`src/rtl/fp_norm_shifter_if.sv`:
```
// Handshake and data bundle for the FP32 normalizer.
// The master side feeds beats in and takes results out; the slave side is the normalizer.
interface fp_norm_shifter_if #(
    parameter int MANT_W = 32,
    parameter int EXP_W  = 8
);
    logic              in_valid_i;
    logic              in_ready_o;
    logic [MANT_W-1:0] in_mant_i;
    logic [EXP_W-1:0]  in_exp_i;
    logic [4:0]        in_nlz_i;
    logic              in_zero_i;

    logic              out_valid_o;
    logic              out_ready_i;
    logic [MANT_W-1:0] out_mant_o;
    logic [EXP_W-1:0]  out_exp_o;
    logic              out_zero_o;
    logic              out_uflow_o;

    modport master (
        output in_valid_i, in_mant_i, in_exp_i, in_nlz_i, in_zero_i, out_ready_i,
        input  in_ready_o, out_valid_o, out_mant_o, out_exp_o, out_zero_o, out_uflow_o
    );

    modport slave (
        input  in_valid_i, in_mant_i, in_exp_i, in_nlz_i, in_zero_i, out_ready_i,
        output in_ready_o, out_valid_o, out_mant_o, out_exp_o, out_zero_o, out_uflow_o
    );
endinterface

```
`src/rtl/fp_norm_shifter.sv`:
```
// Two-stage normalizer: a nibble-granular coarse shift in stage 1, the
// remaining 0..3 bit shift in stage 2. The exponent is reduced by the shift,
// and when that would drive it to zero or below the shift is limited so the
// result lands in subnormal form with exponent 0.
module fp_norm_shifter #(
    parameter int MANT_W = 32,
    parameter int EXP_W  = 8
) (
    input  logic              clk_i,
    input  logic              rst_i,
    fp_norm_shifter_if.slave  bus
);

    // Handshake
    logic adv1_s;
    logic adv2_s;
    logic xfer_s;

    // Shift decision for the incoming beat
    logic [4:0]        shift_s;
    logic [EXP_W-1:0]  exp_res_s;
    logic              uflow_s;
    logic [EXP_W-1:0]  nlz_ext_s;
    logic [MANT_W-1:0] mant1_s;

    // Stage 1 registers
    logic              v1_r;
    logic [MANT_W-1:0] mant1_r;
    logic [1:0]        fine1_r;
    logic [EXP_W-1:0]  exp1_r;
    logic              zero1_r;
    logic              uflow1_r;

    // Stage 2 registers (drive the outputs directly)
    logic              v2_r;
    logic [MANT_W-1:0] mant2_r;
    logic [EXP_W-1:0]  exp2_r;
    logic              zero2_r;
    logic              uflow2_r;
    logic [MANT_W-1:0] mant2_s;

    assign adv2_s        = ~v2_r | bus.out_ready_i;
    assign adv1_s        = ~v1_r | adv2_s;
    assign xfer_s        = bus.in_valid_i & adv1_s;
    assign bus.in_ready_o = adv1_s;

    assign nlz_ext_s = {{(EXP_W-5){1'b0}}, bus.in_nlz_i};

    // Pick the effective shift and resulting exponent, clamping to subnormal on underflow.
    always_comb begin
        shift_s   = 5'd0;
        exp_res_s = {EXP_W{1'b0}};
        uflow_s   = 1'b0;
        if (bus.in_zero_i) begin
            shift_s   = 5'd0;
            exp_res_s = {EXP_W{1'b0}};
            uflow_s   = 1'b0;
        end else if (bus.in_exp_i > nlz_ext_s) begin
            shift_s   = bus.in_nlz_i;
            exp_res_s = bus.in_exp_i - nlz_ext_s;
            uflow_s   = 1'b0;
        end else if (bus.in_exp_i == {EXP_W{1'b0}}) begin
            shift_s   = 5'd0;
            exp_res_s = {EXP_W{1'b0}};
            uflow_s   = 1'b1;
        end else begin
            // Here 1 <= in_exp_i <= in_nlz_i <= 31, so the low five bits carry the whole value.
            shift_s   = bus.in_exp_i[4:0] - 5'd1;
            exp_res_s = {EXP_W{1'b0}};
            uflow_s   = 1'b1;
        end
    end

    // Coarse shift by the nibble-aligned part of the shift amount; zero inputs force a zero significand.
    always_comb begin
        mant1_s = {MANT_W{1'b0}};
        if (bus.in_zero_i) begin
            mant1_s = {MANT_W{1'b0}};
        end else begin
            mant1_s = bus.in_mant_i << {shift_s[4:2], 2'b00};
        end
    end

    assign mant2_s = mant1_r << fine1_r;

    // Stage 1 register: captures the coarse-shifted beat whenever stage 1 may advance.
    always_ff @(posedge clk_i) begin
        if (rst_i) begin
            v1_r     <= 1'b0;
            mant1_r  <= {MANT_W{1'b0}};
            fine1_r  <= 2'd0;
            exp1_r   <= {EXP_W{1'b0}};
            zero1_r  <= 1'b0;
            uflow1_r <= 1'b0;
        end else if (adv1_s) begin
            v1_r     <= xfer_s;
            mant1_r  <= mant1_s;
            fine1_r  <= shift_s[1:0];
            exp1_r   <= exp_res_s;
            zero1_r  <= bus.in_zero_i;
            uflow1_r <= uflow_s;
        end
    end

    // Stage 2 register: applies the fine shift and holds the result while downstream stalls.
    always_ff @(posedge clk_i) begin
        if (rst_i) begin
            v2_r     <= 1'b0;
            mant2_r  <= {MANT_W{1'b0}};
            exp2_r   <= {EXP_W{1'b0}};
            zero2_r  <= 1'b0;
            uflow2_r <= 1'b0;
        end else if (adv2_s) begin
            v2_r     <= v1_r;
            mant2_r  <= mant2_s;
            exp2_r   <= exp1_r;
            zero2_r  <= zero1_r;
            uflow2_r <= uflow1_r;
        end
    end

    assign bus.out_valid_o = v2_r;
    assign bus.out_mant_o  = mant2_r;
    assign bus.out_exp_o   = exp2_r;
    assign bus.out_zero_o  = zero2_r;
    assign bus.out_uflow_o = uflow2_r;

endmodule

```
`src/flat_wrapper.sv`:
```
// flat-port wrapper written by rule: the top's interface ports become plain ports
module fp_norm_shifter_flat 
#(
    parameter int MANT_W = 32,
    parameter int EXP_W  = 8
)
  (clk_i, rst_i, bus_in_valid_i, bus_in_mant_i, bus_in_exp_i, bus_in_nlz_i, bus_in_zero_i, bus_out_ready_i, bus_in_ready_o, bus_out_valid_o, bus_out_mant_o, bus_out_exp_o, bus_out_zero_o, bus_out_uflow_o);
  fp_norm_shifter_if #(.MANT_W(MANT_W), .EXP_W(EXP_W)) bus_i ();
  input  logic clk_i;
  input  logic rst_i;
  input wire logic [$bits(bus_i.in_valid_i)-1:0] bus_in_valid_i;
  input wire logic [$bits(bus_i.in_mant_i)-1:0] bus_in_mant_i;
  input wire logic [$bits(bus_i.in_exp_i)-1:0] bus_in_exp_i;
  input wire logic [$bits(bus_i.in_nlz_i)-1:0] bus_in_nlz_i;
  input wire logic [$bits(bus_i.in_zero_i)-1:0] bus_in_zero_i;
  input wire logic [$bits(bus_i.out_ready_i)-1:0] bus_out_ready_i;
  output wire logic [$bits(bus_i.in_ready_o)-1:0] bus_in_ready_o;
  output wire logic [$bits(bus_i.out_valid_o)-1:0] bus_out_valid_o;
  output wire logic [$bits(bus_i.out_mant_o)-1:0] bus_out_mant_o;
  output wire logic [$bits(bus_i.out_exp_o)-1:0] bus_out_exp_o;
  output wire logic [$bits(bus_i.out_zero_o)-1:0] bus_out_zero_o;
  output wire logic [$bits(bus_i.out_uflow_o)-1:0] bus_out_uflow_o;
  assign bus_i.in_valid_i = bus_in_valid_i;
  assign bus_i.in_mant_i = bus_in_mant_i;
  assign bus_i.in_exp_i = bus_in_exp_i;
  assign bus_i.in_nlz_i = bus_in_nlz_i;
  assign bus_i.in_zero_i = bus_in_zero_i;
  assign bus_i.out_ready_i = bus_out_ready_i;
  assign bus_in_ready_o = bus_i.in_ready_o;
  assign bus_out_valid_o = bus_i.out_valid_o;
  assign bus_out_mant_o = bus_i.out_mant_o;
  assign bus_out_exp_o = bus_i.out_exp_o;
  assign bus_out_zero_o = bus_i.out_zero_o;
  assign bus_out_uflow_o = bus_i.out_uflow_o;
  fp_norm_shifter #(.MANT_W(MANT_W), .EXP_W(EXP_W)) u_core (.clk_i(clk_i), .rst_i(rst_i), .bus(bus_i));
endmodule
```
`config.mk`:
```
export PLATFORM = ihp-sg13g2
export DESIGN_NAME = fp_norm_shifter_flat
export DESIGN_NICKNAME = d
export VERILOG_FILES = /design/src/rtl/fp_norm_shifter_if.sv /design/src/rtl/fp_norm_shifter.sv /design/src/flat_wrapper.sv
export SDC_FILE = /design/constraint.sdc
export NUM_CORES = 1
export LEC_CHECK = 0
export BUFFER_PORTS_ARGS = -buffer_cell sg13g2_buf_2
export CORE_UTILIZATION = 50
export CTS_BUF_LIST = sg13g2_buf_4 sg13g2_buf_8
export DETAILED_ROUTE_END_ITERATION = 16
export GPL_TIMING_DRIVEN = 0
export PLACE_DENSITY = 0.69
export SLEW_MARGIN = 5
export SYNTH_ARGS = -nofsm -noshare
export SYNTH_HDL_FRONTEND = slang
export SYNTH_SLANG_ARGS = --single-unit
```
`constraint.sdc`:
```
create_clock -name clk_i -period 2.1 [get_ports clk_i]
set_input_delay 0.105 -clock clk_i [delete_from_list [all_inputs] [get_ports clk_i]]
set_output_delay 0.105 -clock clk_i [all_outputs]
set_load 0.005 [all_outputs]
```
==> flow_summary.toml, run 1 <==
[critical_path]
crit_path_cell_trace = "buf_2, nor2b_2, o21ai_1, nand4_1, buf_1, a221oi_1, nor4_2, buf_8, buf_8, buf_1, mux2_1, a21oi_1, a221oi_1"
path_buf_inv = 5
crit_required_ns = 2.17
cp_slowest_cell = "sg13g2_a221oi_1"
critical_path_peak_fanout = 8
rrSetupSlack_ns = 0.30
timing.critical_path.arrival_ns = 2.02
start_kind = "input pin"
timing.critical_path.to_type = "register"
maximum_single_stage_delay_on_the_critical_path_ns = 0.24
critical_path_class = "input pin to register"
critical_path.top_delay_family = "compound AO/OA/AOI/OAI gates"

[route]
first_pass_iters = 7
detailroute.via_count = 5448
avgRoutedWirePerCell_um = 26.9
postRouteWirelength_um = 24000
detail-route-antenna-nets = 0
detail_route.drc_violations = 0
vias_per_cell = 6.09
detailedRoute.firstIterationViolations = 330

[timing]
worst_slack_ns = 0.149
number_of_max_fanout_violations_in_the_final_report = 1
timing.final.crit_period_ns = 1.95
final-setup-viol-count = 0
slew_violations = 0
final.period_utilization_pct = 92.9
setup-tns-final_ns = 0
maxSlewHeadroom_pct = 80.4
max_slew.worst_pin.slew_ns = 0.491
final.setup_skew_ns = 0.00510
max_clock_freq_mhz = 513
hold_violations = 0

[clocking]
cts.sinks = 88
cts_hold_buffers = 0
cts_tree = "built"
clk_pin_slew_ns = 0.03
cts_buffers = 17
ctsHtreeMaxLevel = 4
worstSkewPairLatency_ns = 0.23
cts_root_buffer = "sg13g2_buf_8"
cts-root-to-sink-buffers = 2

[global_route]
number_of_global_route_vias_before_repair = 5567
wire_length_of_the_first_global_routing_pass_um = 37000
grt_usage_pct = 10.3
number_of_antenna_violations_at_the_first_check_in_global_routing = 0
global_route.overflow_total = 0
grt_start_max_net_pins = 17

[yosys]
synth_cells = 642
synth_seq_area_share_pct = 41.8
synthesis.area_mm2 = 0.0103
ys.warnings.count = 1
synth-seq-cells = 88
average_footprint_of_a_synthesized_cell_um2 = 16.1
count_of_different_cell_masters_after_synthesis = 36

[floorplan]
fp.coreArea_mm2 = 0.0200
fp.dieArea_mm2 = 0.0319
chipHeight_um = 179
num_tap_cells = 0
design.portCount = 94
floorplan.initialDensity_pct = 51.6
fp-row-count = 37
die_w_um = 179

[layout]
final_common_cell = "sg13g2_nand2_1"
multi_input_area_mm2 = 0.00535
register_area_mm2 = 0.00431
layout-drive-gt1-share_pct = 16.7
highest_count_cells_in_the_layout_ignoring_fill_and_taps = "sg13g2_nand2_1, sg13g2_buf_2, sg13g2_dfrbpq_1, sg13g2_tiehi, sg13g2_mux2_1"
n_fill_cell = 1095
final_net_count = 938
antenna_cells = 0
postLayoutCellArea_mm2 = 0.0126
flow.area_growth_from_synthesis_pct = 22.2

[pwr]
power_report.internal_total_mw = 3.23
p_leak_nw = 519
clock_power_share_pct = 25.8
switching_share_pct = 18.7
seq_power_share_pct = 60.4
combinationalPowerShare_pct = 13.8
vdd_drop_max_mv = 1.99
p_sw_mw = 0.743
cellPowerDensity_mw_per_mm2 = 315

[job]
number_of_max_cap_violations = 0

[placement]
dp.final_hpwl_um = 20300
gpl_wtd_cong = 0.561
io_buffers = 86
dpl-instance-area_mm2 = 0.0121
place_ws_ns = -0.409

[min_path]
tightest_hold_check_type = "input pin to register"

[status]
failed_checks = "fanout limit"
status = "complete, but fails checks"
[layer usage]
layer / wire, um / track usage (%)
Metal2: 12200 / 25.6
Metal5: 0 / 0
Metal3: 10500 / 15.9
Metal4: 1330 / 0.934
[timing repair]
action                     CTS  global route
pin swaps                    3             9
setup endpoints to repair   14            12
hold endpoints to repair     0             0
resized for setup            4             7
setup buffers                3             7
[cells in the mapped netlist]
cell type,count,area [um^2]
sg13g2_nor2b_1,10,90.7
sg13g2_nor3_2,4,65.3
sg13g2_a22oi_1,26,282
sg13g2_nand2b_2,1,14.5
sg13g2_buf_2,5,45.4
sg13g2_nor4_2,4,87.1
sg13g2_nor2_1,39,283
sg13g2_and3_1,2,25.4
sg13g2_o21ai_1,22,200
sg13g2_nand4_1,5,54.4
sg13g2_nor2b_2,1,12.7
sg13g2_nand2_2,1,10.9
sg13g2_inv_1,20,109
sg13g2_xnor2_1,9,131
sg13g2_xor2_1,3,43.5
sg13g2_a21oi_1,64,581
sg13g2_nand2b_1,6,54.4
sg13g2_a221oi_1,23,334
sg13g2_and2_2,1,10.9
sg13g2_tiehi,1,7.26
sg13g2_or2_1,3,27.2
sg13g2_mux2_1,83,1510
sg13g2_nand3_1,12,109
sg13g2_and2_1,4,36.3
sg13g2_and4_1,6,87.1
sg13g2_buf_8,10,236
sg13g2_buf_4,2,29.0
sg13g2_nor3_1,17,154
sg13g2_buf_1,35,254
sg13g2_nor4_1,4,43.5
sg13g2_and3_2,1,12.7
sg13g2_a21o_1,6,76.2
sg13g2_dfrbpq_1,88,4310
sg13g2_or3_1,2,25.4
sg13g2_nand2_1,115,835
sg13g2_mux2_2,7,140
[per-stage QoR]
stage,util (%),power (mW),hold slack (ns),cells
after CTS,62.6,3.97,0.0352,887
after global placement,58.7,2.92,0.282,815
after global routing,63.1,4.11,0.0446,894
after floorplan,-,2.77,0.208,729
final,63.1,3.97,0.0460,894
after detailed placement,60.3,2.95,0.281,859
[state kept, by name, indices dropped and copies added (netlist names)]
register,count
u_core.bus.out_zero_o,1
u_core.bus.out_mant_o,32
u_core.fine1_r,2
u_core.bus.out_valid_o,1
u_core.exp1_r,8
u_core.bus.out_exp_o,8
u_core.mant1_r,32
u_core.v1_r,1
u_core.bus.out_uflow_o,1
u_core.zero1_r,1
u_core.uflow1_r,1
[layout make-up]
class / instances / share of cell area, %
clock inverters: 8 / 0.345
tie cells: 88 / 5.06
multi-input cells: 481 / 42.4
repair buffers: 140 / 9.52
inverters: 20 / 0.863
clock buffers: 17 / 3.18
plain buffers: 52 / 4.47
flip-flops and latches: 88 / 34.2
[power by group through the flow]
| stage | Clock, mW | Sequential [mW] | Combinational, mW |
|---|---|---|---|
| 2_1_floorplan | 0 | 2.41 | 0.359 |
| 3_3_place_gp | 0 | 2.42 | 0.502 |
| 5_1_grt | 1.11 | 2.40 | 0.600 |
| 6_report | 1.02 | 2.40 | 0.549 |
| 3_5_place_dp | 0 | 2.42 | 0.532 |
| 4_1_cts | 1.04 | 2.40 | 0.536 |
[path summary, 6_finish.rpt]
path	to	cells past startpoint	startpoint
worst max-delay path	u_core.mant1_r[16]	13	bus_in_nlz_i[0]
worst min-delay path	u_core.v1_r	3	bus_in_valid_i
worst max register to register	u_core.mant1_r[19]	10	u_core.bus.out_valid_o
worst min register to register	u_core.bus.out_mant_o[27]	2	u_core.bus.out_mant_o[27]
[worst register-to-register path, delay by kind of cell, from the launching register on]
family                 cells  stage delay (ns)
buffers and inverters      6             1.01
AO/OA/AOI/OAI              2             0.25
AND/OR/NAND/NOR            2             0.17
flip-flops                 1             0.20
[cells by family (layout without fill, tap and decap cells)]
logic type	after synthesis	in the layout	share of synthesized area, %
other	1	88	0.0703
and+or+nand+nor	238	238	19.8
DFF	88	88	41.8
xor gates and xnor gates	12	12	1.69
muxes	90	90	15.9
buffers and inverters	72	237	6.52
AOI/OAI and AO/OA	141	141	14.3
Note: power is estimated with default switching activity, not from simulation.
==> run 2: changes to the inputs <==
--- a/config.mk
+++ b/config.mk
@@ -10,7 +10,7 @@
 export CTS_BUF_LIST = sg13g2_buf_4 sg13g2_buf_8
 export DETAILED_ROUTE_END_ITERATION = 16
 export GPL_TIMING_DRIVEN = 0
-export PLACE_DENSITY = 0.69
+export PLACE_DENSITY = 0.72
 export SLEW_MARGIN = 5
 export SYNTH_ARGS = -nofsm -noshare
 export SYNTH_HDL_FRONTEND = slang
==> run 2 against run 1 <==
  * The run still ends with fanout limit unresolved
  * Total power grew 0.33%
  * Clock power is essentially flat
  * Die area is the same
  * Routed wire length grew 0.36%
  * Critical path depth grew 2
  * Cell area is the same
  * Count of clock-buffer cells in the layout is the same
  * Maximum frequency shrank 4.3%
  * Final cell count grew 0.22%
  * Clock skew shrank 0.0012 ns
  * Critical endpoint is now u_core.mant1_r[27]
  * Largest cell class unchanged
==> flow_summary.toml, run 2 (synthesis gave the netlist of run 1 again) <==
[clocking]
cts.sinks = 88
cts_root_buffer = "sg13g2_buf_8"
ctsHtreeMaxLevel = 4
cts_tree = "built"
cts-root-to-sink-buffers = 2
cts_buffers = 17
clk_pin_slew_ns = 0.03
worstSkewPairLatency_ns = 0.23

[timing]
max_clock_freq_mhz = 490
worst_slack_ns = 0.0611
hold_ws_ns = 0.0488
max_slew.worst_pin.slew_ns = 0.483
final.period_utilization_pct = 97.1
final-setup-viol-count = 0
number_of_max_fanout_violations_in_the_final_report = 1
slew_violations = 0
hold_violations = 0
timing.final.crit_period_ns = 2.04
final.setup_skew_ns = 0.00386
maxSlewHeadroom_pct = 80.7

[pwr]
cellPowerDensity_mw_per_mm2 = 316
seq_power_share_pct = 60.2
p_leak_nw = 518
switching_share_pct = 19.0
p_sw_mw = 0.757
clock_power_share_pct = 26.0
combinationalPowerShare_pct = 13.8
power_report.internal_total_mw = 3.23
vdd_drop_max_mv = 7.57

[global_route]
grt.busiest_layer = "Metal2"
gr-usage-metal2_pct = 26.3
grt_start_max_net_pins = 17
use_metal3_pct = 16.1
grt.metal4_usage_pct = 0.495
wire_length_of_the_first_global_routing_pass_um = 37700
number_of_global_route_vias_before_repair = 5681
number_of_antenna_violations_at_the_first_check_in_global_routing = 0
global_route.overflow_total = 0
grt_usage_pct = 10.4

[job]
number_of_max_cap_violations = 0

[layout]
final_net_count = 940
layout-drive-gt1-share_pct = 16.7
final_common_cell = "sg13g2_nand2_1"
register_area_mm2 = 0.00431
flow.area_growth_from_synthesis_pct = 22.2
n_fill_cell = 1103
utilization_pct = 63.1
antenna_cells = 0
highest_count_cells_in_the_layout_ignoring_fill_and_taps = "sg13g2_nand2_1, sg13g2_buf_2, sg13g2_dfrbpq_1, sg13g2_tiehi"
multi_input_area_mm2 = 0.00535
final_cell_count_no_fill = 896

[placement]
place_ws_ns = -0.371
gpl_wtd_cong = 0.541
io_buffers = 86
dpl.cell_count = 859
dp.final_hpwl_um = 20200

[critical_path]
critical_path_class = "input pin to register"
critical_path_peak_fanout = 8
crit-reg2reg-launch = "u_core.bus.out_valid_o"
timing.critical_path.arrival_ns = 2.12
timing.rr.end = "u_core.mant1_r[26]"
path_buf_inv = 7
crit_path_start = "bus_in_nlz_i[0]"
reg2reg_depth = 10
critical_path.top_delay_family = "buffers and inverters"
worstSetupEndpoint = "u_core.mant1_r[27]"
crit_path_cell_trace = "buf_2, nor2b_2, o21ai_1, buf_1, and4_1, nor3_2, nor4_2, buf_2, buf_2, buf_2, and2_1, buf_8, buf_1, a221oi_1, a221oi_1"
start_kind = "input pin"
worst_path_most_repeated_cell = "sg13g2_buf_2"
crit_required_ns = 2.18
timing.critical_path.to_type = "register"
worst-path-stages = 15
rrSetupSlack_ns = 0.37
maximum_single_stage_delay_on_the_critical_path_ns = 0.22
cp_slowest_cell = "sg13g2_o21ai_1"

[route]
vias_per_cell = 6.14
detail-route-antenna-nets = 0
postRouteWirelength_um = 24100
avgRoutedWirePerCell_um = 26.9
detailedRoute.firstIterationViolations = 348
detailroute.via_count = 5497
first_pass_iters = 4
detail_route.drc_violations = 0

[min_path]
tightest_hold_check_type = "input pin to register"

[floorplan]
design.portCount = 94
fp-row-count = 37
chipHeight_um = 179
num_tap_cells = 0
fp.coreArea_mm2 = 0.0200
die_w_um = 179
fp.dieArea_mm2 = 0.0319
floorplan.initialDensity_pct = 51.6

[status]
failed_checks = "fanout limit"
status = "complete, but fails checks"
[run 2: cell count changes in the layout (fill, tap and decap cells not counted), sizes merged]
cell / previous run / this run
buf: 209 / 211
[run 2: routing by layer]
| metal | up-vias | wire [um] | share of wire (%) |
|---|---|---|---|
| Metal5 | - | 14 | 0.058 |
| Metal4 | 4 | 1270 | 5.3 |
| Metal3 | 214 | 10400 | 43 |
| Metal2 | 2524 | 12400 | 51 |
| Metal1 | 2755 | - | - |
[run 2: area by class of cell]
type,count,area share (%)
Buffer,52,4.47
Inverter,20,0.863
Timing Repair Buffer,142,9.52
Multi-Input combinational cell,481,42.4
Clock buffer,17,3.18
Sequential cell,88,34.2
Tie cell,88,5.06
Clock inverter,8,0.345
[run 2: power by group through the flow]
stage	Clock, mW	Combinational (mW)	Sequential, mW
finish	1.04	0.548	2.40
global route	1.13	0.603	2.40
CTS	1.06	0.535	2.40
detailed placement	0	0.530	2.42
global placement	0	0.502	2.42
floorplan	0	0.359	2.41
[run 2: worst min-delay path, cell delays in order]
cell	delay, ns
sg13g2_buf_2	0.06
sg13g2_inv_1	0.03
sg13g2_a21oi_1	0.05
[run 2: what timing repair did]
| item | CTS | global route |
|---|---|---|
| hold buffers | 0 | 0 |
| gates cloned | 0 | 0 |
| gates resized for setup | 0 | 8 |
| setup buffers | 5 | 7 |
| setup endpoints to repair | 12 | 16 |
| pin swaps | 3 | 6 |
[run 2: how the worst min path moves through the flow]
stage,endpoint,depth (start not counted),from,slack (ns)
finish,u_core.v1_r,3,bus_in_valid_i,0.05
global route,u_core.v1_r,3,bus_in_valid_i,0.04
CTS,u_core.v1_r,3,bus_in_valid_i,0.04
detailed placement,u_core.v1_r,3,bus_in_valid_i,0.28
global placement,u_core.bus.out_mant_o[10],2,u_core.bus.out_mant_o[10],0.28
floorplan,u_core.v1_r,2,bus_in_valid_i,0.21
[run 2: stage by stage]
step                area (um^2)  setup TNS [ns]  total power [mW]
CTS                       12500               0              3.99
global route              12600          -0.114              4.13
floorplan                 11000               0              2.77
global placement          11700               0              2.92
finish                    12600               0              3.98
detailed placement        12100           -6.32              2.95
==> run 3: changes to the inputs <==
--- a/config.mk
+++ b/config.mk
@@ -5,12 +5,12 @@
 export SDC_FILE = /design/constraint.sdc
 export NUM_CORES = 1
 export LEC_CHECK = 0
-export BUFFER_PORTS_ARGS = -buffer_cell sg13g2_buf_2
 export CORE_UTILIZATION = 50
 export CTS_BUF_LIST = sg13g2_buf_4 sg13g2_buf_8
 export DETAILED_ROUTE_END_ITERATION = 16
+export DONT_BUFFER_PORTS = 1
 export GPL_TIMING_DRIVEN = 0
-export PLACE_DENSITY = 0.72
+export PLACE_DENSITY = 0.67
 export SLEW_MARGIN = 5
 export SYNTH_ARGS = -nofsm -noshare
 export SYNTH_HDL_FRONTEND = slang
==> run 3 against run 2 <==
  * The flow still finishes with violations (fanout limit)
  * Combinational power down 10%
  * Core utilization fell by 3.7 points
  * Setup slack better by 0.035 ns
  * First-iteration DRC count rose by 24%
  * Clock skew increased by 0.0021 ns
==> flow_summary.toml, run 3 (synthesis gave the netlist of run 1 again) <==
[status]
status = "complete, but fails checks"
failed_checks = "fanout limit"

[critical_path]
timing.critical_path.arrival_ns = 2.10
crit_required_ns = 2.19
rrSetupSlack_ns = 0.31
critical_path_class = "input pin to register"
start_kind = "input pin"
timing.critical_path.to_type = "register"
critical_path_peak_fanout = 8
reg2reg_depth = 10

[clocking]
clk_pin_slew_ns = 0.03
ctsHtreeMaxLevel = 4
cts_root_buffer = "sg13g2_buf_8"
worstSkewPairLatency_ns = 0.23
cts_tree = "built"
cts_buffers = 17
cts.sinks = 88
cts-root-to-sink-buffers = 2

[layout]
utilization_pct = 59.3
layout-drive-gt1-share_pct = 7.65
n_fill_cell = 1120
final_common_cell = "sg13g2_nand2_1"
final_net_count = 854
antenna_cells = 0
highest_count_cells_in_the_layout_ignoring_fill_and_taps = "sg13g2_nand2_1, sg13g2_dfrbpq_1, sg13g2_tiehi"
postLayoutCellArea_mm2 = 0.0119
flow.area_growth_from_synthesis_pct = 14.9

[timing]
max_slew.worst_pin.slew_ns = 0.458
maxSlewHeadroom_pct = 81.7
max_clock_freq_mhz = 499
final-setup-viol-count = 0
final.setup_skew_ns = 0.00593
number_of_max_fanout_violations_in_the_final_report = 1
timing.final.crit_period_ns = 2.00
final.period_utilization_pct = 95.4
slew_violations = 0
worst_slack_ns = 0.0957
hold_violations = 0

[floorplan]
die_w_um = 179
fp.dieArea_mm2 = 0.0319
design.portCount = 94
num_tap_cells = 0
floorplan.initialDensity_pct = 51.6
chipHeight_um = 179
fp-row-count = 37
fp.coreArea_mm2 = 0.0200

[pwr]
vdd_drop_max_mv = 3.55
post-layout-total-power_mw = 3.93
seq_power_share_pct = 61.2
switching_share_pct = 18.7
p_sw_mw = 0.735
combinationalPowerShare_pct = 12.5
p_leak_nw = 555
clock_power_share_pct = 26.3
cellPowerDensity_mw_per_mm2 = 331
power_report.internal_total_mw = 3.19

[route]
detailroute.via_count = 5260
detailedRoute.firstIterationViolations = 432
vias_per_cell = 6.49
avgRoutedWirePerCell_um = 29.9
detail_route.drc_violations = 0
postRouteWirelength_um = 24200
first_pass_iters = 4
detail-route-antenna-nets = 0

[placement]
dp.final_hpwl_um = 20200
dpl-instance-area_mm2 = 0.0113
io_buffers = 0
gpl_wtd_cong = 0.606
place_ws_ns = -0.505

[global_route]
number_of_antenna_violations_at_the_first_check_in_global_routing = 0
wire_length_of_the_first_global_routing_pass_um = 37000
grt_start_max_net_pins = 17
grt_usage_pct = 10.3
global_route.overflow_total = 0
number_of_global_route_vias_before_repair = 5300

[min_path]
worst_hold_path.num_cells = 2
tightest_hold_check_type = "input pin to register"

[job]
number_of_max_cap_violations = 0
==> run 3: changes by cell type in the layout (fill, tap and decap cells not counted) <==
| cell | change |
|---|---|
| sg13g2_buf_1 | -4 |
| sg13g2_buf_2 | -87 |
| sg13g2_nor3_1 | +2 |
| sg13g2_dlygate4sd3_1 | +5 |
| sg13g2_nor3_2 | -2 |
| sg13g2_mux2_1 | -1 |
| sg13g2_mux2_2 | +1 |
==> run 3: layout make-up <==
class | instances | area, um^2 | share of cell area [%]
multi-input combinational | 481 | 5330 | 45.0
sequential | 88 | 4310 | 36.3
tie | 88 | 639 | 5.38
buffer | 52 | 564 | 4.76
timing repair buffer | 56 | 464 | 3.91
clock buffer | 17 | 401 | 3.38
inverter | 20 | 109 | 0.917
clock inverter | 8 | 43.5 | 0.367
==> run 3: per-stage QoR <==
stage | setup TNS, ns | instances | hold slack (ns)
after floorplan | 0 | 729 | 0.208
after global placement | 0 | 729 | 0.221
after detailed placement | -7.49 | 773 | 0.219
after CTS | 0 | 807 | 0.0305
after global routing | -0.00736 | 810 | 0.0308
final | 0 | 810 | 0.0376
==> run 3: power by group through the flow <==
stage | sequential, mW | clock [mW] | combinational (mW)
detailed placement | 2.43 | 0 | 0.468
finish | 2.40 | 1.04 | 0.492
global route | 2.41 | 1.12 | 0.536
floorplan | 2.41 | 0 | 0.359
global placement | 2.43 | 0 | 0.439
CTS | 2.41 | 1.06 | 0.480
==> run 3: worst paths after layout <==
path                                              from                 end
worst max-delay path                   bus_in_exp_i[3]  u_core.mant1_r[22]
worst min register to register          u_core.zero1_r      u_core.zero1_r
worst min-delay path                   bus_in_exp_i[7]    u_core.exp1_r[7]
worst max register to register  u_core.bus.out_valid_o  u_core.mant1_r[19]
==> run 3: layer usage <==
layer   up-vias  global-route usage (%)  wire length [um]
Metal3      209                    16.5             11000
Metal4        8                   0.340              1300
Metal1     2591                       -                 -
Metal5        -                       0               104
Metal2     2452                    25.4             11900
==> run 3: critical path: stages <==
cell	delay, ns
sg13g2_buf_8	0.05
sg13g2_buf_2	0.12
sg13g2_xnor2_1	0.17
sg13g2_nand4_1	0.14
sg13g2_buf_4	0.13
sg13g2_nand2_1	0.07
sg13g2_a221oi_1	0.14
sg13g2_nor4_2	0.23
sg13g2_buf_8	0.13
sg13g2_buf_2	0.14
sg13g2_buf_8	0.11
sg13g2_buf_2	0.14
sg13g2_mux2_2	0.23
sg13g2_a21oi_1	0.10
sg13g2_a221oi_1	0.09
==> run 3: timing repair <==
action | in CTS | in global routing
pin swaps | 3 | 3
gates resized for setup | 3 | 3
setup endpoints to repair | 14 | 14
endpoints found under the hold margin | 5 | 0
hold buffers | 5 | 0
setup buffers | 4 | 3
